### src/rtl/mul_pkg.sv
`default_nettype none
// ============================================================================
// Module      : mul_pkg
// Description : Shared types and width helpers for the shift-and-add
//               multiplier (FSM state encoding, counter and product widths).
// Revision    : 1.0 - initial release
// ============================================================================
package mul_pkg;

  // Sequencer states of the multiplier
  typedef enum logic [1:0] {
    ST_IDLE = 2'd0,
    ST_RUN  = 2'd1,
    ST_DONE = 2'd2
  } state_t;

  localparam int DEFAULT_SIZE = 32;

  // Iteration counter width: one extra bit so SIZE-1 is always representable
  function automatic int cnt_width(input int size);
    return $clog2(size) + 1;
  endfunction

  // Full product width of a size x size unsigned multiply
  function automatic int prod_width(input int size);
    return 2 * size;
  endfunction

endpackage : mul_pkg
`default_nettype wire

### src/rtl/shift_add_multiplier_if.sv
`default_nettype none
// ============================================================================
// Module      : shift_add_multiplier_if
// Description : Request/response bundle of the multiplier. The master side
//               issues start with both operands; the slave side returns
//               busy, the done pulse and the held product.
// Revision    : 1.0 - initial release
// ============================================================================
interface shift_add_multiplier_if #(
  parameter int SIZE = 32
);

  logic                start;
  logic [SIZE-1:0]     multiplicand;
  logic [SIZE-1:0]     multiplier;
  logic                busy;
  logic                done;
  logic [2*SIZE-1:0]   product;

  modport master (
    output start,
    output multiplicand,
    output multiplier,
    input  busy,
    input  done,
    input  product
  );

  modport slave (
    input  start,
    input  multiplicand,
    input  multiplier,
    output busy,
    output done,
    output product
  );

endinterface : shift_add_multiplier_if
`default_nettype wire

### src/rtl/cl_adder.sv
`default_nettype none
// ============================================================================
// Module      : cl_adder
// Description : SIZE-bit unsigned adder built from per-bit generate and
//               propagate terms; returns the SIZE-bit sum and carry-out.
// Revision    : 1.0 - initial release
// ============================================================================
module cl_adder #(
  parameter int SIZE = 32
) (
  input  wire logic [SIZE-1:0] input1_i,
  input  wire logic [SIZE-1:0] input2_i,
  output logic      [SIZE-1:0] result_o,
  output logic                 c_out_o
);

  logic [SIZE-1:0] gen_w;
  logic [SIZE-1:0] prop_w;
  logic [SIZE:0]   carry_w;

  genvar gi;
  generate
    for (gi = 0; gi < SIZE; gi++) begin : g_bit
      assign gen_w[gi]  = input1_i[gi] & input2_i[gi];
      assign prop_w[gi] = input1_i[gi] ^ input2_i[gi];
    end
  endgenerate

  // Resolve every carry from the generate/propagate terms (carry-in is zero)
  always_comb begin
    carry_w    = '0;
    carry_w[0] = 1'b0;
    for (int i = 0; i < SIZE; i++) begin
      carry_w[i+1] = gen_w[i] | (prop_w[i] & carry_w[i]);
    end
  end

  assign result_o = prop_w ^ carry_w[SIZE-1:0];
  assign c_out_o  = carry_w[SIZE];

endmodule : cl_adder
`default_nettype wire

### src/rtl/shift_add_multiplier.sv
`default_nettype none
// ============================================================================
// Module      : shift_add_multiplier
// Description : Multi-cycle unsigned shift-and-add multiplier. One add/shift
//               step per clock through a single cl_adder; SIZE steps per
//               product, followed by a one-cycle done pulse. The product is
//               held in its own register until the next completion.
// Revision    : 1.0 - initial release
// ============================================================================
module shift_add_multiplier #(
  parameter int SIZE = 32
) (
  input  wire logic              clk,
  input  wire logic              rst_n,
  shift_add_multiplier_if.slave  bus
);

  import mul_pkg::*;

  localparam int CNT_W  = cnt_width(SIZE);
  localparam int PROD_W = prod_width(SIZE);
  localparam logic [CNT_W-1:0] LAST_CNT = CNT_W'(SIZE - 1);

  state_t              state_q;
  logic [SIZE-1:0]     m_reg_q;
  logic [PROD_W-1:0]   acc_q;
  logic [PROD_W-1:0]   acc_d;
  logic [PROD_W-1:0]   product_q;
  logic [CNT_W-1:0]    cnt_q;
  logic                busy_q;
  logic                done_q;

  logic [SIZE-1:0]     hi_w;
  logic [SIZE-1:0]     lo_w;
  logic [SIZE-1:0]     addend_w;
  logic [SIZE-1:0]     sum_w;
  logic                c_out_w;

  assign hi_w = acc_q[PROD_W-1:SIZE];
  assign lo_w = acc_q[SIZE-1:0];

  // Add the multiplicand into the upper half only when the current multiplier bit is set
  always_comb begin
    addend_w = lo_w[0] ? m_reg_q : '0;
  end

  cl_adder #(
    .SIZE (SIZE)
  ) u_cl_adder (
    .input1_i (hi_w),
    .input2_i (addend_w),
    .result_o (sum_w),
    .c_out_o  (c_out_w)
  );

  // Shift the sum (with its carry) down one place; consumed multiplier bit drops out
  always_comb begin
    acc_d = {c_out_w, sum_w, lo_w[SIZE-1:1]};
  end

  // Sequencer with registered busy/done/product; start only matters in IDLE or DONE
  always_ff @(posedge clk or negedge rst_n) begin
    if (!rst_n) begin
      state_q   <= ST_IDLE;
      m_reg_q   <= '0;
      acc_q     <= '0;
      cnt_q     <= '0;
      product_q <= '0;
      busy_q    <= 1'b0;
      done_q    <= 1'b0;
    end else begin
      case (state_q)
        ST_IDLE: begin
          done_q <= 1'b0;
          if (bus.start) begin
            m_reg_q <= bus.multiplicand;
            acc_q   <= {{SIZE{1'b0}}, bus.multiplier};
            cnt_q   <= '0;
            busy_q  <= 1'b1;
            state_q <= ST_RUN;
          end
        end

        ST_RUN: begin
          acc_q <= acc_d;
          cnt_q <= cnt_q + 1'b1;
          if (cnt_q == LAST_CNT) begin
            product_q <= acc_d;
            busy_q    <= 1'b0;
            done_q    <= 1'b1;
            state_q   <= ST_DONE;
          end
        end

        ST_DONE: begin
          done_q <= 1'b0;
          if (bus.start) begin
            m_reg_q <= bus.multiplicand;
            acc_q   <= {{SIZE{1'b0}}, bus.multiplier};
            cnt_q   <= '0;
            busy_q  <= 1'b1;
            state_q <= ST_RUN;
          end else begin
            state_q <= ST_IDLE;
          end
        end

        default: begin
          busy_q  <= 1'b0;
          done_q  <= 1'b0;
          state_q <= ST_IDLE;
        end
      endcase
    end
  end

  assign bus.busy    = busy_q;
  assign bus.done    = done_q;
  assign bus.product = product_q;

endmodule : shift_add_multiplier
`default_nettype wire

### src/flat_wrapper.sv
// flat-port wrapper written by rule: the top's interface ports become plain ports
module shift_add_multiplier_flat import mul_pkg::*;
#(
  parameter int SIZE = 32
)
  (clk, rst_n, bus_start, bus_multiplicand, bus_multiplier, bus_busy, bus_done, bus_product);
  shift_add_multiplier_if #(.SIZE(SIZE)) bus_i ();
  input  wire logic clk;
  input  wire logic rst_n;
  input wire logic [$bits(bus_i.start)-1:0] bus_start;
  input wire logic [$bits(bus_i.multiplicand)-1:0] bus_multiplicand;
  input wire logic [$bits(bus_i.multiplier)-1:0] bus_multiplier;
  output wire logic [$bits(bus_i.busy)-1:0] bus_busy;
  output wire logic [$bits(bus_i.done)-1:0] bus_done;
  output wire logic [$bits(bus_i.product)-1:0] bus_product;
  assign bus_i.start = bus_start;
  assign bus_i.multiplicand = bus_multiplicand;
  assign bus_i.multiplier = bus_multiplier;
  assign bus_busy = bus_i.busy;
  assign bus_done = bus_i.done;
  assign bus_product = bus_i.product;
  shift_add_multiplier #(.SIZE(SIZE)) u_core (.clk(clk), .rst_n(rst_n), .bus(bus_i));
endmodule
### config.mk
export PLATFORM = asap7
export DESIGN_NAME = shift_add_multiplier_flat
export DESIGN_NICKNAME = d
export VERILOG_FILES = /design/src/rtl/mul_pkg.sv /design/src/rtl/shift_add_multiplier_if.sv /design/src/rtl/cl_adder.sv /design/src/rtl/shift_add_multiplier.sv /design/src/flat_wrapper.sv
export SDC_FILE = /design/constraint.sdc
export NUM_CORES = 1
export LEC_CHECK = 0
export BUFFER_PORTS_ARGS = -buffer_cell BUFx2_ASAP7_75t_R
export CAP_MARGIN = 10
export CORE_ASPECT_RATIO = 1.2
export CORE_MARGIN = 1
export CORE_UTILIZATION = 30
export CORNER = TC
export DETAILED_ROUTE_END_ITERATION = 10
export GPL_ROUTABILITY_DRIVEN = 1
export PLACE_DENSITY_LB_ADDON = 0.05
export SLEW_MARGIN = 20
export SYNTH_ARGS = -nofsm -noshare
export SYNTH_HDL_FRONTEND = slang
export SYNTH_SLANG_ARGS = --single-unit
### constraint.sdc
# times in ps, capacitances in fF
create_clock -name clk -period 2250 [get_ports clk]
set_clock_uncertainty 20 [all_clocks]
set_input_delay 112.5 -clock clk [delete_from_list [all_inputs] [get_ports clk]]
set_output_delay 112.5 -clock clk [all_outputs]
set_load 1 [all_outputs]
==> impl_metrics.py, run 1 <==
metrics = {
    "setup_path": {
        "regToRegEndpoint": "u_core.acc_q[62]$_DFFE_PN0P_",
        "timing.reg2reg.worst_path_depth": 63,
        "cpMaxStageDelayCell": "BUFx3",
        "biggest_fanout_along_the_worst_timing_path": 31,
        "cp_common_cell": "FAx1",
        "worst_path_top_cell_family_by_delay": "adder cells",
        "cp_data_arrival_time_ps": 1725,
        "number_of_buffer_and_inverter_instances_along_the_worst_setup_path": 30,
        "worst_setup_path_end_kind": "flop",
        "worstPathRequired_ps": 2299,
        "timing.reg2reg.setup_slack_ps": 575,
        "worst_r2r_startpoint": "u_core.acc_q[0]$_DFFE_PN0P_",
        "crit_path_max_incr_delay_ps": 66,
        "critical_path.startpoint_type": "flop",
        "crit_type": "reg2reg",
    },
    "clock_tree": {
        "clkSlewWorstSetupHoldPaths_ps": 14,
        "clkLatencyLatePin_ps": 81,
        "cts_max_level": 4,
        "cts_hold_buffers": 0,
        "cts.root.buffer_cell": "BUFx8",
        "post_cts_repair_setup_buffers": 0,
        "cts.repair.resized": 0,
        "clock_sinks": 170,
        "cts_tree": "done",
        "clockBufferDepth": 2,
        "numCtsBuffers": 17,
    },
    "cells_and_area": {
        "antenna-diode-count": 0,
        "sequential_cell_area_um2": 64.4,
        "drive_above_1_share": 0.242,
        "stdcell_count": 1215,
        "syn_to_final_growth_pct": 22.2,
        "fin_nets": 1143,
        "multi_input_comb_area_um2": 42.7,
        "post-route-cell-area_um2": 143,
        "layout_filler_cell_count": 1951,
    },
    "floorplan": {
        "die-area_um2": 474,
        "io_pins": 133,
        "placementRows": 79,
        "core_um2": 384,
        "die_height_um": 23.7,
        "initial_core_util": 0.306,
        "die_w_um": 20.1,
    },
    "synthesis": {
        "synth.ff_latch_count": 170,
        "synth_cell_types": 25,
        "synthesis.yosys.warnings": 1,
        "post-synth-top-area-cell": "DFFASRHQNx1",
        "ys_top_cells_by_count": "DFFASRHQNx1, INVx1, AO21x1",
        "synth_area_um2": 117,
        "netlist.area_leader.share": 0.549,
        "syn_avg_cell_area_um2": 0.154,
        "synth_seq_area_share": 0.549,
        "synth_ff_type": "DFFASRHQNx1",
        "synth.most_common_cell": "DFFASRHQNx1",
        "synthesis.instances": 764,
        "synth_area_leaders": "DFFASRHQNx1, AO21x1, NOR2x1",
        "async_reset_ff_frac": 1.00,
    },
    "timing": {
        "post_route_worst_hold_slack_ps": 31.3,
        "hold_violations": 0,
        "worst_slew_pin_slew_ps": 238,
        "timing_max_transition_violations_final": 0,
        "final-setup-viol-count": 0,
        "post-route-period-util": 0.745,
        "maxClockFrequency_mhz": 597,
        "setup_tns_ps": 0,
        "final_period_minus_worst_setup_slack_ps": 1675,
        "timing.max_slew.rel_slack": 0.256,
        "grt_setup_unrepaired": "false",
    },
    "drt": {
        "residual_drc_count": 0,
        "via_to_cell_ratio": 6.23,
        "detail_route.iter0.violations": 181,
        "drt-wirelength-per-cell_um": 2.10,
        "vias": 7564,
        "totalWireLength_um": 2550,
        "detail-route-antenna-nets": 0,
        "detail_route.first_pass.iterations": 4,
    },
    "placed_design": {
        "detailed_place.area_um2": 136,
        "io_buffer_count": 132,
        "finalWeightedCongestion": 0.530,
        "dp_hpwl_um": 1600,
        "placed_cells": 1184,
    },
    "grt": {
        "first_pass_grt_wire_length_um": 3980,
        "congestion_overflow_gr": 0,
        "grtUsageTotal": 0.0676,
        "number_of_global_route_vias_before_repair": 7258,
        "grt_max_degree": 111,
    },
    "run": {
        "cap_viol_max_count": 0,
    },
    "power": {
        "power.density_cell_area_nw_per_um2": 3710,
        "irDropWorstVdd_mv": 1.10,
        "total_leakage_power_nw": 87.9,
    },
    "min_path": {
        "timing.hold.worst.class": "in2async",
    },
    "status": {
        "outcome": "completed",
    },
}
-- cell type report --
class | count | share of cell area
multi-input combinational | 396 | 0.298
tap | 158 | 0.0321
tie | 170 | 0.0519
sequential | 170 | 0.450
inverter | 152 | 0.0465
clock buffer | 27 | 0.0475
clock inverter | 4 | 0.00234
timing repair buffer | 138 | 0.0719
-- layout by cell type (no fill, tap or decap), types with 4 or more instances in the layout --
cell type / n
TIEHIx1: 170
OA211x2: 13
AO21x1: 77
NOR2x1: 77
AO32x1: 22
OAI22x1: 30
BUFx8: 6
BUFx2: 134
BUFx16f: 16
AND2x2: 45
OR3x1: 4
AOI21x1: 44
BUFx3: 4
OR2x2: 13
FAx1: 31
INVx1: 151
NAND2x1: 17
OA21x2: 13
DFFASRHQNx1: 170
-- per-stage QoR --
stage,util,setup WS (ps),total power [mW]
6_report,0.374,575,0.531
5_1_grt,0.374,473,0.556
4_1_cts,0.374,553,0.539
3_5_place_dp,0.355,563,0.437
3_3_place_gp,0.355,568,0.437
2_1_floorplan,-,691,0.391
-- flip-flops by register name, summed over array words and instances, names as in the netlist --
name	count
u_core.bus.done	1
u_core.acc_q	64
u_core.bus.busy	1
u_core.m_reg_q	32
u_core.state_q	2
u_core.cnt_q	6
u_core.bus.product	64
-- worst max path at each step --
stage                                           start                      endpoint  slack, ps  cells past startpoint
final                     u_core.acc_q[0]$_DFFE_PN0P_  u_core.acc_q[62]$_DFFE_PN0P_        575                     63
after global routing      u_core.acc_q[0]$_DFFE_PN0P_  u_core.acc_q[62]$_DFFE_PN0P_        473                     63
after CTS                 u_core.acc_q[0]$_DFFE_PN0P_  u_core.acc_q[62]$_DFFE_PN0P_        553                     63
after detailed placement  u_core.acc_q[0]$_DFFE_PN0P_  u_core.acc_q[62]$_DFFE_PN0P_        563                     63
after global placement    u_core.acc_q[0]$_DFFE_PN0P_  u_core.acc_q[62]$_DFFE_PN0P_        568                     63
after floorplan           u_core.acc_q[0]$_DFFE_PN0P_  u_core.acc_q[62]$_DFFE_PN0P_        691                     64
-- layer usage --
layer	vias up	wire [um]	GRT usage
M1	2740	-	-
M2	4448	1060	0.155
M3	301	1220	0.131
M4	75	171	0.0228
M5	0	91	0.0248
M6	0	0	0
M7	-	0	0
-- cell families (layout without fill, tap and decap cells) --
family,count (synthesis),after routing,synth area share
compound gates,204,204,0.190
buf+inv,197,321,0.0861
flops,170,170,0.549
simple gates,161,161,0.120
fa+ha+maj,31,31,0.0539
other cells,1,170,0.000373
-- report_power, final --
group	internal [mW]	total [mW]	switching, mW
logic	0.110	0.246	0.136
clock network	0.0632	0.101	0.0374
registers	0.155	0.185	0.0297
total	0.328	0.531	0.203
Note: power is estimated with default switching activity, not from simulation.
==> inputs of run 2 (changes only) <==
clock period = 1690 ps   (was 2250 ps; I/O delays follow)
==> impl_metrics.py, run 2 (synthesis results as in run 1) <==
metrics = {
    "status": {
        "outcome": "completed",
    },
    "run": {
        "cap_viol_max_count": 0,
    },
    "floorplan": {
        "placementRows": 79,
        "die_w_um": 20.1,
        "io_pins": 133,
        "die_height_um": 23.7,
        "core_um2": 384,
        "die-area_um2": 474,
        "initial_core_util": 0.306,
    },
    "cells_and_area": {
        "most-common-layout-cells": "DFFASRHQNx1, TIEHIx1, INVx1, BUFx2",
        "antenna-diode-count": 0,
        "fin_nets": 1152,
        "syn_to_final_growth_pct": 23.3,
        "finalCoreUtilization": 0.377,
        "drive_above_1_share": 0.249,
    },
    "power": {
        "irDropWorstVdd_mv": 1.11,
        "power.density_cell_area_nw_per_um2": 4930,
        "total_leakage_power_nw": 90.4,
    },
    "timing": {
        "final_period_minus_worst_setup_slack_ps": 1571,
        "maxClockFrequency_mhz": 636,
        "hold_violations": 0,
        "post-route-period-util": 0.930,
        "timing_max_transition_violations_final": 0,
        "final-setup-viol-count": 0,
        "grt_setup_unrepaired": "false",
        "worst_slew_pin_slew_ps": 237,
        "setup_tns_ps": 0,
        "timing.max_slew.rel_slack": 0.259,
    },
    "drt": {
        "routedLengthm2_um": 1070,
        "m4_length_um": 172,
        "residual_drc_count": 0,
        "totalWireLength_um": 2540,
        "via_to_cell_ratio": 6.12,
        "detail-route-antenna-nets": 0,
        "dr_wl_m3_um": 1200,
        "detail_route.iter0.violations": 156,
        "vias": 7491,
        "drt-wirelength-per-cell_um": 2.08,
        "detail_route.first_pass.iterations": 4,
    },
    "grt": {
        "congestion_overflow_gr": 0,
        "grtUsageTotal": 0.0679,
        "grt_max_degree": 119,
        "number_of_global_route_vias_before_repair": 7266,
        "first_pass_grt_wire_length_um": 4020,
    },
    "setup_path": {
        "critical_path.startpoint_type": "flop",
        "number_of_buffer_and_inverter_instances_along_the_worst_setup_path": 30,
        "worst_setup_path_end_kind": "flop",
        "worst_path_top_cell_family_by_delay": "adder cells",
        "cp_common_cell": "FAx1",
        "cp_data_arrival_time_ps": 1621,
        "crit_type": "reg2reg",
        "biggest_fanout_along_the_worst_timing_path": 5,
        "worstPathRequired_ps": 1740,
        "cpMaxStageDelayCell": "DFFASRHQNx1",
        "crit_path_max_incr_delay_ps": 72,
        "timing.reg2reg.setup_slack_ps": 119,
    },
    "clock_tree": {
        "clkLatencyLatePin_ps": 80,
        "cts.root.buffer_cell": "BUFx8",
        "clockBufferDepth": 2,
        "clock_sinks": 170,
        "cts_max_level": 4,
        "clkSlewWorstSetupHoldPaths_ps": 14,
        "cts_tree": "done",
        "numCtsBuffers": 17,
    },
    "min_path": {
        "timing.hold.worst.class": "in2reg",
    },
    "placed_design": {
        "io_buffer_count": 132,
        "finalWeightedCongestion": 0.521,
        "dp_hpwl_um": 1620,
    },
}
[run 2: cell count changes in the layout (fill, tap and decap cells not counted), sizes merged]
cell  previous run  this run
BUF            165       172
INV            156       159
[run 2: what timing repair did]
action,4_1_cts,5_1_grt
endpoints found under the setup margin,0,6
hold endpoints to repair,11,2
setup buffers,0,1
hold buffers,4,2
gates resized for setup,0,4
[run 2: routing by layer]
metal,part of all wire,global-route usage
M7,0,0
M6,0,0
M5,0.041,0.0254
M4,0.068,0.0255
M3,0.47,0.130
M2,0.42,0.155
[run 2: path summary, 6_finish.rpt]
path	depth (start not counted)	end	start
max in group asynchronous	3	u_core.bus.product[8]$_DFFE_PN0P_	rst_n
setup reg to reg	63	u_core.acc_q[62]$_DFFE_PN0P_	u_core.acc_q[0]$_DFFE_PN0P_
min in group asynchronous	2	u_core.m_reg_q[25]$_DFFE_PN0P_	rst_n
hold reg to reg	1	u_core.acc_q[39]$_DFFE_PN0P_	u_core.acc_q[39]$_DFFE_PN0P_
setup / recovery	63	u_core.acc_q[62]$_DFFE_PN0P_	u_core.acc_q[0]$_DFFE_PN0P_
hold / removal	2	u_core.m_reg_q[22]$_DFFE_PN0P_	bus_multiplicand[22]
[run 2: through the flow]
step | area, um2 | power (mW) | hold slack (ps) | std cells | worst slack [ps]
floorplan | 125 | 0.521 | 35.8 | 933 | 131
global placement | 136 | 0.582 | 37.3 | 1184 | 53.3
detailed placement | 136 | 0.582 | 37.3 | 1184 | 49.5
CTS | 144 | 0.721 | 0.126 | 1220 | 43.4
global route | 145 | 0.747 | 0.149 | 1225 | 0.0930
finish | 145 | 0.714 | 4.52 | 1225 | 119
[run 2: layout make-up]
cell class / count / area [um2]
clock buffer: 25 / 6.72
sequential: 170 / 64.4
fill: 2022 / 239
inverter: 152 / 6.66
clock inverter: 7 / 0.612
tie: 170 / 7.44
timing repair buffer: 147 / 11.5
multi-input combinational: 396 / 42.7
tap: 158 / 4.61
[run 2: power breakdown]
| group | leakage (nW) | internal [mW] | switching (mW) |
|---|---|---|---|
| registers | 28.9 | 0.206 | 0.0398 |
| logic | 50.3 | 0.149 | 0.182 |
| clock network | 11.2 | 0.0850 | 0.0519 |
==> inputs of run 3 (changes only) <==
HOLD_SLACK_MARGIN = 3.0   (was unset)
SYNTH_HIERARCHICAL = 1   (was unset)
SYNTH_MINIMUM_KEEP_SIZE = 0   (was unset)
==> impl_metrics.py, run 3 <==
metrics = {
    "status": {
        "outcome": "completed",
    },
    "synthesis": {
        "yosys.area_share.xor_xnor": 0.00277,
        "synthesized_area_fraction_occupied_by_ao_oa_aoi_and_oai_cells": 0.187,
        "synth_area_leaders": "DFFASRHQNx1, INVx1, AO21x1",
        "post-synth-top-area-cell": "DFFASRHQNx1",
        "synth.most_common_cell": "INVx1",
        "synth.ff_latch_count": 170,
        "synth_area_um2": 121,
        "post_synth_fa_ha_maj_area_fraction": 0.0522,
        "ys_top_cells_by_count": "INVx1, DFFASRHQNx1, AO21x1",
        "synth_seq_area_share": 0.532,
        "syn_avg_cell_area_um2": 0.150,
        "synthesis.instances": 807,
        "synth_comb_area_leader": "compound AO/OA/AOI/OAI gates",
        "synth_simple_gate_area_frac": 0.108,
        "netlist.area_leader.share": 0.532,
        "synth_ff_type": "DFFASRHQNx1",
        "synth_cell_types": 31,
        "synthesis.yosys.warnings": 34,
        "async_reset_ff_frac": 1.00,
    },
    "cells_and_area": {
        "antenna-diode-count": 0,
        "layout_commonest_cell": "INVx1",
        "post-route-cell-area_um2": 146,
        "most-common-layout-cells": "INVx1, DFFASRHQNx1, TIEHIx1, BUFx2, AO21x1",
        "finalCoreUtilization": 0.365,
        "fin_nets": 1196,
        "syn_to_final_growth_pct": 20.6,
        "stdcell_count": 1272,
        "drive_above_1_share": 0.226,
    },
    "power": {
        "irDropWorstVdd_mv": 0.992,
        "total_leakage_power_nw": 95.8,
        "power_consumption_uw": 657,
        "power.density_cell_area_nw_per_um2": 4500,
    },
    "placed_design": {
        "dp_hpwl_um": 1740,
        "finalWeightedCongestion": 0.517,
        "dpl_worst_slack_ps": 157,
        "io_buffer_count": 132,
        "placed_cells": 1223,
        "detailed_place.area_um2": 138,
    },
    "drt": {
        "detail_route.first_pass.iterations": 3,
        "vias": 8122,
        "residual_drc_count": 0,
        "detail_route.iter0.violations": 167,
        "detail-route-antenna-nets": 0,
        "via_to_cell_ratio": 6.39,
        "totalWireLength_um": 2810,
        "drt-wirelength-per-cell_um": 2.21,
    },
    "clock_tree": {
        "cts.root.buffer_cell": "BUFx8",
        "post_cts_repair_setup_buffers": 0,
        "cts_tree": "done",
        "cts_max_level": 4,
        "clockBufferDepth": 2,
        "clock_sinks": 170,
        "clkLatencyLatePin_ps": 81,
        "numCtsBuffers": 17,
        "clkSlewWorstSetupHoldPaths_ps": 13,
    },
    "floorplan": {
        "core_um2": 400,
        "initial_core_util": 0.303,
        "io_pins": 133,
        "placementRows": 81,
        "die_w_um": 20.3,
        "die_height_um": 24.0,
        "die-area_um2": 489,
    },
    "setup_path": {
        "cpMaxStageDelayCell": "DFFASRHQNx1",
        "critical_path.startpoint_type": "flop",
        "worstPathRequired_ps": 1729,
        "cp_data_arrival_time_ps": 1560,
        "number_of_buffer_and_inverter_instances_along_the_worst_setup_path": 31,
        "crit_type": "reg2reg",
        "worst_setup_path_end_kind": "flop",
        "crit_path_max_incr_delay_ps": 70,
        "worst_path_top_cell_family_by_delay": "adder cells",
        "biggest_fanout_along_the_worst_timing_path": 30,
    },
    "grt": {
        "first_pass_grt_wire_length_um": 4370,
        "grt_max_degree": 94,
        "grtUsageTotal": 0.0720,
        "number_of_global_route_vias_before_repair": 7771,
        "congestion_overflow_gr": 0,
    },
    "timing": {
        "hold_violations": 0,
        "final_period_minus_worst_setup_slack_ps": 1521,
        "timing.max_slew.rel_slack": 0.286,
        "worst_slew_pin_slew_ps": 228,
        "timing.final.ws_setup_ps": 169,
        "post-route-period-util": 0.900,
        "maxClockFrequency_mhz": 658,
        "setup_tns_ps": 0,
        "post_route_worst_hold_slack_ps": 7.34,
        "final-setup-viol-count": 0,
        "grt_setup_unrepaired": "false",
        "timing_max_transition_violations_final": 0,
    },
    "run": {
        "cap_viol_max_count": 0,
    },
    "min_path": {
        "timing.hold.worst.class": "in2reg",
    },
}
## run 3: area by class of cell
type	count	area, um2
fillers	2115	254
flip-flops and latches	170	64.4
multi-input cells	397	42.4
repair buffers	158	12.2
inverters	184	8.09
tie cells	170	7.44
clock buffers	22	6.14
well taps	162	4.72
clock inverters	9	0.758
## run 3: routing by layer
layer	vias up	track usage	wire length, um
M1	2931	-	-
M2	4814	0.159	1160
M3	298	0.149	1420
M4	79	0.0200	145
M5	0	0.0237	91
M6	0	0	0
M7	-	0	0
## run 3: path summary, 6_finish.rpt
path | start | endpoint | slack (ps) | cells past startpoint
hold / removal | bus_multiplicand[15] | u_core/m_reg_q[15]$_DFFE_PN0P_ | 7 | 2
max in group asynchronous | rst_n | u_core/m_reg_q[7]$_DFFE_PN0P_ | 1491 | 3
setup reg to reg | u_core/acc_q[0]$_DFFE_PN0P_ | u_core/bus.product[62]$_DFFE_PN0P_ | 169 | 64
hold reg to reg | u_core/bus.product[5]$_DFFE_PN0P_ | u_core/bus.product[5]$_DFFE_PN0P_ | 38 | 1
min in group asynchronous | rst_n | u_core/bus.product[7]$_DFFE_PN0P_ | 8 | 2
setup / recovery | u_core/acc_q[0]$_DFFE_PN0P_ | u_core/bus.product[62]$_DFFE_PN0P_ | 169 | 64
## run 3: kinds of logic after synthesis
group	Yosys count
fa+ha+maj	31
xor+xnor	2
compound gates	220
flops	170
buf+inv	239
other cells	1
simple gates	144
## run 3: repair_timing
item	CTS	global route
hold buffers	15	1
gates resized for setup	0	0
endpoints found under the hold margin	15	1
## run 3: power breakdown
part	switching (mW)	internal, mW
Clock	0.0518	0.0785
Combinational	0.160	0.142
Sequential	0.0313	0.194
